===== config.mk =====
export PLATFORM = ihp-sg13g2
export DESIGN_NAME = npc_ras_unit
export DESIGN_NICKNAME = d
export VERILOG_FILES = /design/src/rtl/npc_ras_unit.sv
export SDC_FILE = /design/constraint.sdc
export NUM_CORES = 1
export LEC_CHECK = 0
export CORE_ASPECT_RATIO = 0.5
export CORE_UTILIZATION = 64
export DETAILED_ROUTE_END_ITERATION = 6
export DONT_BUFFER_PORTS = 1
export PLACE_DENSITY = 0.91
export SETUP_SLACK_MARGIN = 0.4
export SLEW_MARGIN = 40
export SYNTH_ARGS = -nofsm -noshare
export SYNTH_HDL_FRONTEND = slang
export SYNTH_SLANG_ARGS = --single-unit

===== constraint.sdc =====
create_clock -name clk -period 2.5 [get_ports clk]
set_input_delay 0.5 -clock clk [delete_from_list [all_inputs] [get_ports clk]]
set_output_delay 0.5 -clock clk [all_outputs]
set_load 0.005 [all_outputs]

===== src/rtl/npc_ras_unit.sv =====
// Next-PC unit for the 5-stage MIPS pipeline: owns F_PC/D_PC, resolves D-stage
// redirects, exceptions/eret, and predicts jr $ra targets from a circular RAS.
module npc_ras_unit #(
  parameter logic [31:0] RESET_PC   = 32'h0000_3000,
  parameter logic [31:0] HANDLER_PC = 32'h0000_4180,
  parameter int          RAS_DEPTH  = 4
) (
  input  logic        clk,
  input  logic        reset_n,
  input  logic        stall,
  input  logic        D_valid,
  input  logic [2:0]  D_ctrl,
  input  logic        D_cond,
  input  logic [25:0] D_imm,
  input  logic [31:0] D_rd1,
  input  logic        D_rd1_ready,
  input  logic        D_rs_is_ra,
  input  logic [31:0] E_rs_val,
  input  logic        exc_req,
  input  logic        eret_req,
  input  logic [31:0] epc,
  output logic [31:0] F_PC,
  output logic [31:0] D_PC8,
  output logic        D_bd,
  output logic        flush_F,
  output logic        jr_stall
);
  localparam int PW = $clog2(RAS_DEPTH);
  localparam int CW = PW + 1;

  localparam logic [2:0] C_BR   = 3'd1;
  localparam logic [2:0] C_J    = 3'd2;
  localparam logic [2:0] C_JAL  = 3'd3;
  localparam logic [2:0] C_JR   = 3'd4;
  localparam logic [2:0] C_JALR = 3'd5;

  logic [31:0] f_pc_q, f_pc_d;
  logic [31:0] d_pc_q, d_pc_d;
  logic        d_bd_q, d_bd_d;
  logic        spec_q, spec_d;
  logic [31:0] spec_tgt_q, spec_tgt_d;
  logic [RAS_DEPTH-1:0][31:0] ras_q, ras_d;
  logic [PW-1:0] ptr_q, ptr_d;
  logic [CW-1:0] cnt_q, cnt_d;

  logic [PW-1:0] top_idx;
  logic [31:0]   ras_top, link, br_tgt, j_tgt, jr_tgt;
  logic          is_br, is_jmp, is_jal, is_jr, is_jalr, is_ctl;
  logic          ras_nonempty, d_fire, mispredict, exc_any, hold, push, pop;

  assign is_br   = (D_ctrl == C_BR);
  assign is_jmp  = (D_ctrl == C_J) | (D_ctrl == C_JAL);
  assign is_jal  = (D_ctrl == C_JAL);
  assign is_jr   = (D_ctrl == C_JR);
  assign is_jalr = (D_ctrl == C_JALR);
  assign is_ctl  = is_br | is_jmp | is_jr | is_jalr;

  // ptr_q is the next write slot; the top of stack sits just below it
  assign top_idx      = ptr_q - PW'(1);
  assign ras_top      = ras_q[top_idx];
  assign ras_nonempty = (cnt_q != '0);

  // Only a plain jr $ra can ride a prediction; jalr always waits for rs
  assign jr_stall   = D_valid & (is_jr | is_jalr) & ~D_rd1_ready
                    & ~(D_rs_is_ra & ras_nonempty & is_jr);
  assign exc_any    = exc_req | eret_req;
  assign d_fire     = D_valid & ~stall & ~jr_stall & ~exc_any;
  assign mispredict = spec_q & (E_rs_val != spec_tgt_q);
  assign flush_F    = mispredict & ~exc_any;
  assign hold       = ~exc_any & ~mispredict & (stall | jr_stall);

  assign link   = d_pc_q + 32'd8;
  assign br_tgt = f_pc_q + {{14{D_imm[15]}}, D_imm[15:0], 2'b00};
  assign j_tgt  = {d_pc_q[31:28], D_imm, 2'b00};
  assign jr_tgt = D_rd1_ready ? D_rd1 : ras_top;

  assign F_PC  = f_pc_q;
  assign D_PC8 = link;
  assign D_bd  = d_bd_q;

  always_comb begin
    f_pc_d = f_pc_q + 32'd4;
    if (exc_req)         f_pc_d = HANDLER_PC;
    else if (eret_req)   f_pc_d = epc;
    else if (mispredict) f_pc_d = E_rs_val;
    else if (hold)       f_pc_d = f_pc_q;
    else if (d_fire) begin
      if (is_br && D_cond)        f_pc_d = br_tgt;
      else if (is_jmp)            f_pc_d = j_tgt;
      else if (is_jr || is_jalr)  f_pc_d = jr_tgt;
    end
  end

  always_comb begin
    d_pc_d     = hold ? d_pc_q : f_pc_q;
    d_bd_d     = hold ? d_bd_q : (d_fire & is_ctl);
    spec_d     = d_fire & is_jr & ~D_rd1_ready;
    spec_tgt_d = spec_d ? ras_top : spec_tgt_q;
  end

  // jalr $ra pops then pushes, which nets out to overwriting the top entry
  always_comb begin
    ras_d = ras_q;
    ptr_d = ptr_q;
    cnt_d = cnt_q;
    push  = d_fire & (is_jal | is_jalr);
    pop   = d_fire & (is_jr | is_jalr) & D_rs_is_ra & ras_nonempty;
    if (push && pop) begin
      ras_d[top_idx] = link;
    end else if (push) begin
      ras_d[ptr_q] = link;
      ptr_d        = ptr_q + PW'(1);
      if (cnt_q != CW'(RAS_DEPTH)) cnt_d = cnt_q + CW'(1);
    end else if (pop) begin
      ptr_d = ptr_q - PW'(1);
      cnt_d = cnt_q - CW'(1);
    end
  end

  always_ff @(posedge clk or negedge reset_n) begin
    if (!reset_n) begin
      f_pc_q     <= RESET_PC;
      d_pc_q     <= RESET_PC - 32'd4;
      d_bd_q     <= 1'b0;
      spec_q     <= 1'b0;
      spec_tgt_q <= '0;
      ras_q      <= '0;
      ptr_q      <= '0;
      cnt_q      <= '0;
    end else begin
      f_pc_q     <= f_pc_d;
      d_pc_q     <= d_pc_d;
      d_bd_q     <= d_bd_d;
      spec_q     <= spec_d;
      spec_tgt_q <= spec_tgt_d;
      ras_q      <= ras_d;
      ptr_q      <= ptr_d;
      cnt_q      <= cnt_d;
    end
  end

endmodule


===== ihp-sg13g2_excerpts/config.mk =====
# Excerpt of ihp-sg13g2/config.mk
# The design's config.mk overrides what is set with ?=.
export DONT_USE_CELLS += \
sg13g2_lgcp_1 \
sg13g2_sighold \
sg13g2_slgcp_1 \
sg13g2_dfrbp_2
export MIN_ROUTING_LAYER    ?= Metal2
export MAX_ROUTING_LAYER    ?= Metal5

===== ihp-sg13g2_excerpts/tech.lef =====
# Excerpt of ihp-sg13g2/lef/sg13g2_tech.lef
LAYER Metal1
  TYPE ROUTING ;
  DIRECTION HORIZONTAL ;
  PITCH 0.42 ;
  WIDTH 0.16 ;
END Metal1
LAYER Metal2
  TYPE ROUTING ;
  DIRECTION VERTICAL ;
  PITCH 0.48 ;
  WIDTH 0.20 ;
END Metal2
LAYER Metal3
  TYPE ROUTING ;
  DIRECTION HORIZONTAL ;
  PITCH 0.42 ;
  WIDTH 0.20 ;
END Metal3
LAYER Metal4
  TYPE ROUTING ;
  DIRECTION VERTICAL ;
  PITCH 0.48 ;
  WIDTH 0.20 ;
END Metal4
LAYER Metal5
  TYPE ROUTING ;
  DIRECTION HORIZONTAL ;
  PITCH 0.42 ;
  WIDTH 0.20 ;
END Metal5
# Excerpt of ihp-sg13g2/lef/sg13g2_stdcell.lef
SITE CoreSite
  CLASS CORE ;
  SIZE 0.48 BY 3.78 ;
END CoreSite

===== ihp-sg13g2_excerpts/setRC.tcl =====
# Excerpt of ihp-sg13g2/setRC.tcl
# Resistance in kohm and capacitance in pF, per um of wire. Final timing uses extracted values instead.
set_layer_rc -layer Metal2 -resistance 2.53519E-03 -capacitance 1.69121E-04
set_layer_rc -layer Metal3 -resistance 1.54329E-03 -capacitance 1.82832E-04
set_layer_rc -layer Metal4 -resistance 6.31424E-04 -capacitance 1.66454E-04
set_layer_rc -layer Metal5 -resistance 6.84051E-04 -capacitance 8.57431E-05
set_wire_rc -signal -resistance 2.07259E-03 -capacitance 1.73072E-04
set_wire_rc -clock -resistance 2.48603E-03 -capacitance 1.44812E-04

===== ihp-sg13g2_excerpts/cells.lib =====
/* Excerpt of the cell library that the flow read, with its values unchanged. It holds, for a
   selection of cell families, the type with the most instances after synthesis (run 1). Some cells
   of the worst setup path after layout (run 1) are included. Some of that path's arcs have their
   delay table, in full. The other tables are samples, cut to their first index points. Other cells,
   attributes and tables are omitted. */
/* ihp-sg13g2/lib/sg13g2_stdcell_typ_1p20V_25C.lib */
library (sg13g2_stdcell_typ_1p20V_25C) {
  delay_model : table_lookup;
  capacitive_load_unit (1,pf);
  leakage_power_unit : "1pW";
  time_unit : "1ns";
  voltage_unit : "1V";
  nom_temperature : 25;
  nom_voltage : 1.2;
  operating_conditions (sg13g2_stdcell_typ_1p20V_25C) {
    process : 1;
    temperature : 25;
    voltage : 1.2;
  }
  lu_table_template (TIMING_DELAY_7x7ds1) {
    variable_1 : input_net_transition;
    variable_2 : total_output_net_capacitance;
  }
  power_lut_template (passive_POWER_7x1ds1) {
    variable_1 : input_transition_time;
  }
  cell (sg13g2_a21oi_1) {
    area : 9.072;
    cell_leakage_power : 114.477;
    pin (Y) {
      direction : "output";
      function : "!((A1*A2)+B1)";
    }
    pin (A1) {
      direction : "input";
      capacitance : 0.00301392;
    }
    pin (A2) {
      direction : "input";
      capacitance : 0.00304949;
    }
    pin (B1) {
      direction : "input";
      capacitance : 0.00287829;
    }
  }
  cell (sg13g2_and4_1) {
    area : 14.5152;
    pin (X) {
      direction : "output";
      function : "(A*B*C*D)";
      timing () {
        related_pin : "A";
        timing_sense : positive_unate;
        timing_type : combinational;
        cell_rise (TIMING_DELAY_7x7ds1) {
          index_1 ("0.0186, 0.0966, 0.174, 0.3294, 0.6408, 1.263, 2.5074");
          index_2 ("0.001, 0.0234, 0.039, 0.0648, 0.108, 0.18, 0.3");
          values ( \
            "0.113783, 0.19665, 0.242218, 0.314731, 0.434768, 0.634549, 0.966897", \
            "0.14386, 0.227413, 0.2729, 0.345443, 0.465448, 0.665044, 0.997441", \
            "0.168425, 0.252895, 0.298685, 0.371451, 0.491633, 0.691146, 1.02355", \
            "0.205512, 0.291996, 0.338017, 0.410977, 0.531537, 0.730977, 1.06367", \
            "0.258575, 0.351427, 0.397371, 0.469836, 0.589715, 0.788515, 1.12142", \
            "0.332953, 0.439785, 0.486001, 0.559043, 0.678693, 0.87797, 1.20978", \
            "0.438103, 0.566954, 0.618976, 0.693217, 0.813993, 1.01386, 1.3455" \
          );
        }
      }
    }
    pin (A) {
      direction : "input";
      capacitance : 0.00236977;
    }
    pin (B) {
      direction : "input";
      capacitance : 0.00249579;
    }
    pin (C) {
      direction : "input";
      capacitance : 0.00249119;
    }
    pin (D) {
      direction : "input";
      capacitance : 0.00249915;
    }
  }
  cell (sg13g2_dfrbpq_1) {
    area : 48.9888;
    cell_leakage_power : 510.516;
    pin (Q) {
      direction : "output";
      function : "IQ";
    }
    pin (CLK) {
      direction : "input";
      capacitance : 0.00276968;
      internal_power () {
        rise_power (passive_POWER_7x1ds1) {
          index_1 ("0.0186, 0.0966, 0.174");
          values ( \
            "0.0110468, 0.0106605, 0.0106869" \
          );
        }
      }
    }
    pin (D) {
      direction : "input";
      capacitance : 0.00141962;
    }
    pin (RESET_B) {
      direction : "input";
      capacitance : 0.00508666;
    }
    ff (IQ,IQN) {
      clear : "RESET_B'";
      clocked_on : "CLK";
      next_state : "D";
    }
  }
  cell (sg13g2_nand3_1) {
    area : 9.072;
    pin (Y) {
      direction : "output";
      function : "!(A*B*C)";
      timing () {
        related_pin : "A";
        timing_sense : negative_unate;
        timing_type : combinational;
        cell_fall (TIMING_DELAY_7x7ds1) {
          index_1 ("0.0186, 0.0966, 0.174, 0.3294, 0.6408, 1.263, 2.5074");
          index_2 ("0.001, 0.0234, 0.039, 0.0648, 0.108, 0.18, 0.3");
          values ( \
            "0.0439296, 0.180243, 0.273306, 0.426913, 0.684112, 1.11264, 1.82685", \
            "0.0694206, 0.217081, 0.310674, 0.464647, 0.722055, 1.15111, 1.86538", \
            "0.0856332, 0.252329, 0.347774, 0.502035, 0.759518, 1.18809, 1.90242", \
            "0.108146, 0.311207, 0.416124, 0.575859, 0.834069, 1.2623, 1.97746", \
            "0.140848, 0.401689, 0.527262, 0.708536, 0.98259, 1.41476, 2.12781", \
            "0.187646, 0.531913, 0.692326, 0.915855, 1.23504, 1.70455, 2.43509", \
            "0.254861, 0.712685, 0.926169, 1.21319, 1.61689, 2.17871, 2.99382" \
          );
        }
      }
    }
    pin (A) {
      direction : "input";
      capacitance : 0.00287977;
    }
    pin (B) {
      direction : "input";
      capacitance : 0.00300949;
    }
    pin (C) {
      direction : "input";
      capacitance : 0.00297917;
    }
  }
  cell (sg13g2_nor2_1) {
    area : 7.2576;
    cell_leakage_power : 82.9235;
    pin (Y) {
      direction : "output";
      function : "!(A+B)";
    }
    pin (A) {
      direction : "input";
      capacitance : 0.00304068;
    }
    pin (B) {
      direction : "input";
      capacitance : 0.00291906;
    }
  }
}

# The excerpt's cells in the synthesized netlist (run 1)
[synth_cells_by_type] cell="dfrbpq_1" count=231 area_um2=11316.4
[synth_cells_by_type] cell="nor2_1" count=155 area_um2=1124.9
[synth_cells_by_type] cell="a21oi_1" count=143 area_um2=1297.3
[synth_cells_by_type] cell="nand3_1" count=47 area_um2=426.4
[synth_cells_by_type] cell="and4_1" count=9 area_um2=130.6
[synth_cells_by_type] cell="types not in the excerpt (28)" count=1098 area_um2=12650.1
[synth_cells_by_type] cell="total" count=1683 area_um2=26945.8

# Cell delays on the worst setup path of the routed design (run 1)
# Extracted parasitics: loads include the wires, and delays are computed at the effective capacitance, not at the whole load.
[layout_launch] kind="flip-flop to output port" launch_clk_at_ns=0.2630
[layout_path_arcs] cell="dfrbpq_2" pins="CLK to Q" edge_in_out="rise to fall" wire_delay_in_ns=0.0000 input_transition_ns=0.0255 output_load_pF=0.0232 arc_delay_ns=0.2000 t_out_ns=0.4630
[layout_path_arcs] cell="nor4_2" pins="B to Y" edge_in_out="fall to rise" wire_delay_in_ns=0.0007 input_transition_ns=0.0482 output_load_pF=0.0200 arc_delay_ns=0.2302 t_out_ns=0.6940
[layout_path_arcs] cell="and4_1" pins="A to X" edge_in_out="rise to rise" wire_delay_in_ns=0.0004 input_transition_ns=0.2215 output_load_pF=0.0171 arc_delay_ns=0.2407 t_out_ns=0.9351
[layout_path_arcs] cell="and4_2" pins="A to X" edge_in_out="rise to rise" wire_delay_in_ns=0.0001 input_transition_ns=0.0946 output_load_pF=0.0120 arc_delay_ns=0.1974 t_out_ns=1.1326
[layout_path_arcs] cell="nand4_1" pins="A to Y" edge_in_out="rise to fall" wire_delay_in_ns=0.0001 input_transition_ns=0.0588 output_load_pF=0.0208 arc_delay_ns=0.2315 t_out_ns=1.3642
[layout_path_arcs] cell="nor2_2" pins="A to Y" edge_in_out="fall to rise" wire_delay_in_ns=0.0004 input_transition_ns=0.2593 output_load_pF=0.0085 arc_delay_ns=0.1156 t_out_ns=1.4803
[layout_path_arcs] cell="and4_2" pins="A to X" edge_in_out="rise to rise" wire_delay_in_ns=0.0000 input_transition_ns=0.0776 output_load_pF=0.0260 arc_delay_ns=0.2206 t_out_ns=1.7009
[layout_path_arcs] cell="nand3_1" pins="A to Y" edge_in_out="rise to fall" wire_delay_in_ns=0.0003 input_transition_ns=0.0870 output_load_pF=0.0197 arc_delay_ns=0.1879 t_out_ns=1.8891
[layout_path_arcs] cell="xor2_1" pins="B to X" edge_in_out="fall to rise" wire_delay_in_ns=0.0005 input_transition_ns=0.1927 output_load_pF=0.0191 arc_delay_ns=0.2182 t_out_ns=2.1078
[layout_path_arcs] cell="inv_2" pins="A to Y" edge_in_out="rise to fall" wire_delay_in_ns=0.0004 input_transition_ns=0.1902 output_load_pF=0.0166 arc_delay_ns=0.0822 t_out_ns=2.1904
[layout_path_end] arrival_time_ns=2.1908 required_time_ns=2.0000 slack_ns=-0.1908

==> results of run 1 <==
## power groups by stage
stage                     Combinational [W]  Clock, W  Sequential (W)
after floorplan                     0.00154         0         0.00572
after global placement              0.00177         0         0.00582
after detailed placement            0.00185         0         0.00586
after CTS                           0.00199   0.00355         0.00585
after global routing                0.00238   0.00380         0.00594
final                               0.00236   0.00377         0.00593
## final cells by class
cell class,count,area (sq um)
sequential,231,11300
multi-input combinational,1190,13900
inverter,66,390
antenna,1,5.44
clock buffer,41,1860
fill,1394,11500
clock inverter,1,5.44
timing repair buffer,284,2660
## registers in the layout, indices dropped and copies added, names as in the netlist
signal,cells
F_PC,32
spec_tgt_q,32
ptr_q,2
ras_q,128
D_bd,1
cnt_q,3
spec_q,1
d_pc_q,32
## cells by family (layout without fill, tap and decap cells)
logic type             Yosys count  in the layout  synth area share, %
buffers and inverters          262            392                 7.47
AO/OA/AOI/OAI                  378            378                 14.0
multiplexers                   153            153                 12.7
AND/OR/NAND/NOR                538            538                 17.4
flip-flops                     231            231                 42.0
other                            0              1                    0
XOR/XNOR                       121            121                 6.52
## worst max-delay path, stage by stage, from the launching register on
cell and delay, ps:
dfrbpq_2 200, nor4_2 230, and4_1 240, and4_2 200
nand4_1 230, nor2_2 120, and4_2 220, nand3_1 190
xor2_1 220, inv_2 80
## routing by layer
metal   up-vias  track usage, %  routed length (um)  share of wire (%)
Metal5        -           0.482                3920                3.8
Metal4      659            9.40               25900                 25
Metal3     2786            26.8               36700                 36
Metal2     7978            43.7               35400                 35
Metal1     6299               -                   -                  -
## timing repair
action | in CTS | in global routing
gates resized for setup | 48 | 103
pin swaps | 28 | 32
endpoints found under the setup margin | 144 | 202
setup buffers | 93 | 43
## worst paths after layout
kind	depth (start not counted)	start	endpoint
min	2	ras_q[87]$_DFFE_PN0P_	ras_q[87]$_DFFE_PN0P_
max in group asynchronous	0	reset_n	ras_q[119]$_DFFE_PN0P_
min in group asynchronous	0	reset_n	F_PC[22]$_DFFE_PN0P_
max	9	d_pc_q[3]$_DFFE_PN1N_	D_PC8[24]
max reg2reg	19	d_pc_q[3]$_DFFE_PN1N_	ras_q[55]$_DFFE_PN0P_
min reg2reg	2	ras_q[87]$_DFFE_PN0P_	ras_q[87]$_DFFE_PN0P_
## cells in the final DEF, fill, tap and decap left out, types with 20 or more instances in the layout
cell type,netlist,final
xnor2_1,99,99
buf_8,3,20
mux2_1,121,121
dfrbpq_1,231,224
inv_1,66,52
and2_1,25,25
buf_2,51,55
mux4_1,32,32
buf_16,1,44
xor2_1,22,22
nand2_1,113,111
buf_1,134,198
nand2b_1,42,42
a21oi_2,0,23
nor3_1,37,31
nand4_1,28,28
nand3_1,47,47
o21ai_1,137,137
nor2_1,155,150
a22oi_1,45,45
a221oi_1,36,36
a21oi_1,143,120
## stage by stage
step                TNS, ps  cells  setup slack (ps)  instance area, sq um  total power, W
global placement          0   1635               215                 26400         0.00759
global route          -1470   1813              -153                 30100          0.0121
detailed placement        0   1635               112                 26400         0.00771
floorplan                 0   1683               298                 26900         0.00727
finish                -1610   1814              -191                 30100          0.0121
CTS                       0   1770               155                 29200          0.0114
==> run metrics, run 1 <==
clock latency on the worst-skew pair=270 ps; Starting Density=between 60% and 70%; P per Cell Area=roughly 400 nW/um^2; Area Overhead vs Synth=11.7%; cell-internal power=0.00907 W; largest net degree at the start of global routing=between 200 and 250; Worst Path Required=2000 ps; Data arrival, critical path=around 2200 ps; Worst-Margin Slew=499 ps; dominant cell type by area after synthesis=dfrbpq_1; I/O Pins=201; fin util=72.3%; final setup fails=24; Sw Share=approximately a quarter; clk root buf=buf_16; Peak Freq=0.372 GHz; Critical Path Source Type=flop; Vert. Die Dim=180 um; Max Slew Vio Count=0; vias per std cell=between 9 and 10; Synth area leaders=dfrbpq_1 42%, mux2_1 8.1%, xnor2_1 5.3%; HPWL Detailed=55500 um; Top FF cell, synth=dfrbpq_1; count leader, synth=dfrbpq_1; unrepaired setup endpoints after global routing=true; flops & latches, synth=231; Pre-Repair DR Iteration Count=7; gr usage total=19.4%; synth unique cells=33; GRT overflow=0; register share of total power=49.1%; Synthesis Warnings=1; fin crit share=108%; Comb power frac=19.6%; Row Count=38; clock tree sinks=231; Vias=approximately 18000; Post-Syn Nets=1817; die area=approximately 59000 sq um; average wire per standard cell=56.2 um; hold slack final=301 ps; drt total wl=102000 um; slew margin rel.=80.1%; worst-path fanout max=4; Period minus WS final=around 2700 ps; share of the synthesized area in the top cell type=42.0%; CTS max path bufs=3; status=finished with violations; Starting DRT DRC Count=roughly 3500; Final #Nets=1945; sequential cell area fraction in the yosys report=42.0%; synthesized area per cell=16.0 sq um; synth cell count leaders=231 x dfrbpq_1, 155 x nor2_1, 143 x a21oi_1, 137 x o21ai_1, 134 x buf_1; CTS Hold Bufs=0; post-route antenna net violation count=0; CORE AREA=approximately 42000 sq um; DRC viols=0; Clock power frac=31.3%; failing checks=setup timing; Post-Syn Area=26900 sq um; Worst Hold Class=reg -> reg; setup slack after layout=-191 ps; Max Cap Violations=0; Final GP Congestion=0.608; PortBufs=0; Well-Tap Cells=0; clk slew on worst S/H paths=30 ps; Pleak=1020 nW; vias in the first global route=roughly 15000; Post-Syn Instances=1683; CTS tree=done; net load switching power=approximately 0.0030 W; critical path type=reg -> out; Worst R2R Setup Slack=-130 ps; Peak VDD IR=0.00636 V; Worst setup EP type=output pin; max-fanout violation count=0; die width=325 um; initial antenna violation count=0; # H-tree levels=3; CTS buffer count=38; first-pass GRT wire length=129000 um; ratio of cells with drive above 1 in the final layout=about 11%; clk_skew=12.5 ps; final hold vios=0
(Power assumes the default switching activity.)
==> run 2: changes to the inputs <==
--- a/config.mk
+++ b/config.mk
@@ -5,7 +5,6 @@
 export SDC_FILE = /design/constraint.sdc
 export NUM_CORES = 1
 export LEC_CHECK = 0
-export CORE_ASPECT_RATIO = 0.5
 export CORE_UTILIZATION = 64
 export DETAILED_ROUTE_END_ITERATION = 6
 export DONT_BUFFER_PORTS = 1
==> run metrics, run 2 (synthesized netlist as in run 1, its figures left out) <==
design area=29300 sq um (-2.7%); GRT overflow=0 (unchanged); clk root buf=buf_8; clk_skew=18.4 ps (+5.89 ps); Starting DRT DRC Count=2490 (-29%); Max Slew Vio Count=0 (unchanged); Clock power frac=29.5% (-1.8 points); Filler Cell Count=1545 (+11%); CTS max path bufs=3 (unchanged); setup slack after layout=-148 ps (+43.0 ps); initial antenna violation count=0 (unchanged); slew margin rel.=83.4% (+3.3 points); Row Count=53 (+39%); Critical Path Source Type=flop; status=finished with violations; Peak VDD IR=0.00451 V (-29%); Worst setup EP type=output pin; Pre-Repair DR Iteration Count=7 (unchanged); PortBufs=0 (unchanged); largest net degree at the start of global routing=232 (unchanged); Max Cap Violations=0 (unchanged); area of the multi-input gates=13800 sq um (-0.63%); Period minus WS final=2650 ps (-43.0 ps); HPWL Detailed=54100 um (-2.4%); final hold vios=0 (unchanged); Data arrival, critical path=2150 ps (-40 ps); vias in the first global route=14200 (-6.3%); Well-Tap Cells=0 (unchanged); Starting Density=65.8% (+1.1 points); I/O Pins=201 (unchanged); Comb power frac=18.4% (-1.2 points); DRC viols=0 (unchanged); Worst Hold Class=in -> reg; Final #Nets=1921 (-1.2%); worst-path cell chain=nor4_2, and4_2, and4_2, nand4_1, buf_2, nor2_2, and4_2, nand4_1, xor2_1, inv_1; register share of total power=52.1% (+3.0 points); Most flops, register=ras_q; # H-tree levels=3 (unchanged); Vias=15900 (-10%); clock latency on the worst-skew pair=310 ps (+40 ps); crit-path max cell delay=250 ps (about the same); most frequent CP cell=and4_2; P per Cell Area=387 nW/um^2 (-3.5%); CTS buffer count=38 (unchanged); drt total wl=87500 um (-14%); average wire per standard cell=48.9 um (-13%); max reg flops=128 (unchanged); Antenna Cells=0 (-1); die width=240 um (-26%); register area=11300 sq um (about the same); gr usage total=18.3% (-1.1 points); Pleak=974 nW (-4.3%); clk slew on worst S/H paths=30 ps (about the same); first-pass GRT wire length=118000 um (-8.5%); Final TNS setup=-1460 ps (+159 ps); net load switching power=0.00260 W (-13%); ratio of cells with drive above 1 in the final layout=8.55% (-2.4 points); post-route antenna net violation count=0 (unchanged); max-fanout violation count=0 (unchanged); most common cell after layout, fill and taps aside=dfrbpq_1; Worst-Margin Slew=416 ps (-82.6 ps); Final GP Congestion=0.575 (-5.5%); fin crit share=106% (-1.7 points); Placement Cell Area=26500 sq um (+0.26%); clock tree sinks=231 (unchanged); cell-internal power=0.00873 W (-3.8%); unrepaired setup endpoints after global routing=true; CP bufs+invs=2 (+1); CTS tree=done; Worst Path Required=2000 ps (about the same); slowest CP cell=and4_2; vias per std cell=8.90 (-8.9%); Area Overhead vs Synth=8.72%; Sw Share=22.9% (-1.9 points); most frequent cells in the layout=221 x dfrbpq_1, 203 x buf_1, 148 x nor2_1; final setup fails=20 (-17%); worst-path fanout max=4 (unchanged); Peak Freq=0.378 GHz (+1.6%); Vert. Die Dim=240 um (+33%); critical path type=reg -> out; delay-heaviest family, CP=simple AND/OR/NAND/NOR gates; CORE AREA=41000 sq um (-1.6%); failing checks=setup timing; die area=57700 sq um (-1.5%)
## run 2: cell type report
type	count	area share (%)
Clock buffer	41	5.68
Sequential cell	231	38.7
Inverter	66	1.28
Timing Repair Buffer	260	7.34
Multi-Input combinational cell	1190	47.0
Clock inverter	1	0.0186
## run 2: power by group through the flow
| stage | registers (W) | logic [W] | clock network, W |
|---|---|---|---|
| after floorplan | 0.00572 | 0.00154 | 0 |
| after global placement | 0.00584 | 0.00172 | 0 |
| after detailed placement | 0.00587 | 0.00180 | 0 |
| after CTS | 0.00586 | 0.00190 | 0.00324 |
| after global routing | 0.00592 | 0.00215 | 0.00342 |
| final | 0.00591 | 0.00208 | 0.00335 |
## run 2: worst paths after layout
path | from | to | slack (ps) | cells after the start
worst max register to register | d_pc_q[6]$_DFFE_PN1N_ | ras_q[127]$_DFFE_PN0P_ | -90 | 21
min in group asynchronous | reset_n | ras_q[59]$_DFFE_PN0P_ | 340 | 0
worst min register to register | ras_q[83]$_DFFE_PN0P_ | ras_q[83]$_DFFE_PN0P_ | 300 | 2
max in group asynchronous | reset_n | F_PC[6]$_DFFE_PN0P_ | 1910 | 0
worst min-delay path | exc_req | F_PC[2]$_DFFE_PN0P_ | 270 | 1
worst max-delay path | d_pc_q[6]$_DFFE_PN1N_ | D_PC8[25] | -150 | 10
## run 2: metal layers
layer	vias to the layer above	routed length, um	GRT usage, %
Metal2	7569	34500	44.4
Metal3	1970	34800	25.6
Metal1	6256	-	-
Metal4	135	17600	5.84
Metal5	-	706	0.108
## run 2: worst reg2reg max path: stages (launching register included)
cell and delay (ps):
dfrbpq_2 200, nor4_2 190, and4_2 240, buf_2 110, buf_8 70, and3_1 150
and3_2 180, nand3_1 120, buf_4 130, nor3_2 110, xnor2_1 190, buf_1 110
buf_1 70, buf_1 60, buf_1 60, buf_1 60, buf_1 60, buf_1 60
buf_1 70, buf_2 80, buf_8 70, a21oi_1 50
## run 2: metrics by stage
stage                     utilization [%]  hold WS [ps]  instances  worst slack, ps  total power (W)
final                                71.5           270       1789             -148           0.0113
after global routing                 71.5           264       1789             -194           0.0115
after CTS                            70.4           264       1765             73.7           0.0110
after detailed placement             64.7           278       1645             75.5          0.00767
after global placement               64.7           271       1645              171          0.00756
after floorplan                         -           262       1683              298          0.00727
## run 2: repair_timing
item / in CTS / in global routing
gates resized for setup: 28 / 68
setup endpoints to repair: 136 / 185
hold endpoints to repair: 0 / 0
pin swaps: 30 / 30
setup buffers: 78 / 24
hold buffers: 0 / 0
==> run 3: changes to the inputs <==
--- a/config.mk
+++ b/config.mk
@@ -5,10 +5,10 @@
 export SDC_FILE = /design/constraint.sdc
 export NUM_CORES = 1
 export LEC_CHECK = 0
-export CORE_UTILIZATION = 64
+export CORE_UTILIZATION = 58
 export DETAILED_ROUTE_END_ITERATION = 6
 export DONT_BUFFER_PORTS = 1
-export PLACE_DENSITY = 0.91
+export PLACE_DENSITY = 0.79
 export SETUP_SLACK_MARGIN = 0.4
 export SLEW_MARGIN = 40
 export SYNTH_ARGS = -nofsm -noshare
==> constraint.sdc (replaced) <==
create_clock -name clk -period 2.3 [get_ports clk]
set_input_delay 0.46 -clock clk [delete_from_list [all_inputs] [get_ports clk]]
set_output_delay 0.46 -clock clk [all_outputs]
set_load 0.005 [all_outputs]
==> run metrics, run 3 (synthesized netlist as in run 1, its figures left out) <==
initial antenna violation count=0 (unchanged); DRC viols=0 (unchanged); GRT overflow=0 (unchanged); ratio of cells with drive above 1 in the final layout=10.9% (+2.4 points); Antenna Cells=0 (unchanged); Final GP Congestion=0.554 (-3.7%); CTS buffer count=38 (unchanged); Max Cap Violations=0 (unchanged); Area Overhead vs Synth=9.95%; Final #Nets=1925 (+0.21%); hold depth=1 (unchanged); setup slack after layout=-214 ps (-66.5 ps); Vias=13900 (-13%); Worst Hold Class=in -> reg; Peak Freq=0.398 GHz; CP bufs+invs=3 (+1); final setup fails=23 (+15%); post-route antenna net violation count=0 (unchanged); final hold vios=0 (unchanged); critical path type=reg -> out; delay-heaviest family, CP=simple AND/OR/NAND/NOR gates; clk_skew=11.3 ps (-7.03 ps); Peak VDD IR=0.00399 V (-11%); Worst setup EP type=output pin; Critical Path Source Type=flop; Filler Cell Count=2032 (+32%); Placement Cell Area=26700 sq um (+0.92%); register area=11300 sq um (about the same); Worst Path Required=1840 ps (-160 ps); Worst-Margin Slew=444 ps (+28.0 ps); P per Cell Area=406 nW/um^2 (+5.0%); slowest CP cell=and4_2; die width=251 um (+4.3%); slew margin rel.=82.3% (-1.1 points); Row Count=56 (+5.7%); CORE AREA=45500 sq um (+11%); failing checks=setup timing; average wire per standard cell=40.2 um (-18%); worst-path cell chain=nor4_2, and4_2, and4_1, nand4_1, nor2_2, and4_2, buf_1, buf_2, xnor2_1, inv_1; Crit path depth=10 (unchanged); Starting DRT DRC Count=1385 (-44%); Worst R2R Path Depth=18 (-14%); first-pass GRT wire length=101000 um (-14%); clock latency on the worst-skew pair=300 ps (about the same); Period minus WS final=2510 ps; unrepaired setup endpoints after global routing=true; Max Slew Vio Count=0 (unchanged); # H-tree levels=3 (unchanged); fin crit share=109%; vias per std cell=7.77 (-13%); drt total wl=72000 um (-18%); PortBufs=0 (unchanged); die area=62800 sq um (+8.8%); largest net degree at the start of global routing=232 (unchanged); area of the multi-input gates=13900 sq um (+0.75%); most frequent cells in the layout=227 x dfrbpq_1, 172 x buf_1, 147 x nor2_1; Starting Density=59.2% (-6.6 points); most common cell after layout, fill and taps aside=dfrbpq_1; worst slack at placement=52.5 ps (-23.0 ps); clk root buf=buf_8; Vert. Die Dim=251 um (+4.3%); CTS tree=done; worst-path fanout max=4 (unchanged); max-fanout violation count=0 (unchanged); crit-path max cell delay=250 ps (about the same); CTS max path bufs=3 (unchanged); max reg flops=128 (unchanged); Final TNS setup=-2790 ps (-1330 ps); Pre-Repair DR Iteration Count=5 (-2); gr usage total=14.3% (-4.0 points); Data arrival, critical path=2050 ps (-100 ps); vias in the first global route=13100 (-7.6%); clock tree sinks=231 (unchanged); I/O Pins=201 (unchanged); CTS Hold Bufs=0 (unchanged); Pleak=1220 nW (+25%); HPWL Detailed=53200 um (-1.7%); most frequent CP cell=and4_2; design area=29600 sq um (+1.1%); Well-Tap Cells=0 (unchanged); Most flops, register=ras_q; status=finished with violations; clk slew on worst S/H paths=30 ps (about the same)
## run 3: power breakdown
| part | switching [W] | internal (W) | total, W |
|---|---|---|---|
| clock network | 0.00125 | 0.00231 | 0.00356 |
| registers | 0.000287 | 0.00607 | 0.00636 |
| logic | 0.000974 | 0.00114 | 0.00212 |
## run 3: final timing paths
| check | from | endpoint | slack, ps |
|---|---|---|---|
| setup / recovery | d_pc_q[3]$_DFFE_PN1N_ | D_PC8[22] | -210 |
| hold / removal | exc_req | F_PC[2]$_DFFE_PN0P_ | 220 |
| setup reg to reg | d_pc_q[3]$_DFFE_PN1N_ | ras_q[118]$_DFFE_PN0P_ | -190 |
| hold reg to reg | ras_q[84]$_DFFE_PN0P_ | ras_q[84]$_DFFE_PN0P_ | 290 |
| max in group asynchronous | reset_n | ras_q[0]$_DFFE_PN0P_ | 1830 |
| min in group asynchronous | reset_n | ras_q[104]$_DFFE_PN0P_ | 320 |
## run 3: final cells by class
class | count | share of cell area, %
timing repair buffer | 264 | 8.08
multi-input combinational | 1190 | 46.8
clock inverter | 1 | 0.0184
sequential | 231 | 38.2
clock buffer | 41 | 5.62
inverter | 66 | 1.26
## run 3: layer usage
| layer | up-vias | GRT usage [%] | routed length [um] |
|---|---|---|---|
| Metal5 | - | 0.0669 | 303 |
| Metal4 | 23 | 1.79 | 7410 |
| Metal3 | 946 | 22.6 | 31700 |
| Metal2 | 6701 | 34.0 | 32600 |
| Metal1 | 6259 | - | - |
## run 3: per-stage QoR
stage	hold WS, ps	cells	utilization (%)	power (W)
after detailed placement	279	1660	58.7	0.00832
after global routing	208	1793	65.1	0.0123
final	225	1793	65.1	0.0120
after floorplan	262	1683	-	0.00791
after global placement	271	1660	58.7	0.00826
after CTS	221	1763	63.8	0.0118
## run 3: what timing repair did
item	4_1_cts	5_1_grt
resized for setup	45	85
setup buffers	61	30
pin swaps	33	35
endpoints found under the setup margin	126	198
## run 3: worst register-to-register path, stage delays in order, from the launching register on
cell	delay, ps
dfrbpq_2	190
nor4_2	160
and4_2	250
and4_1	180
nand4_1	180
nor2_2	100
and4_2	210
buf_1	90
buf_2	80
xnor2_1	220
buf_1	130
buf_1	60
buf_1	70
buf_1	70
buf_1	60
buf_1	60
buf_2	100
buf_8	90
a21oi_1	60
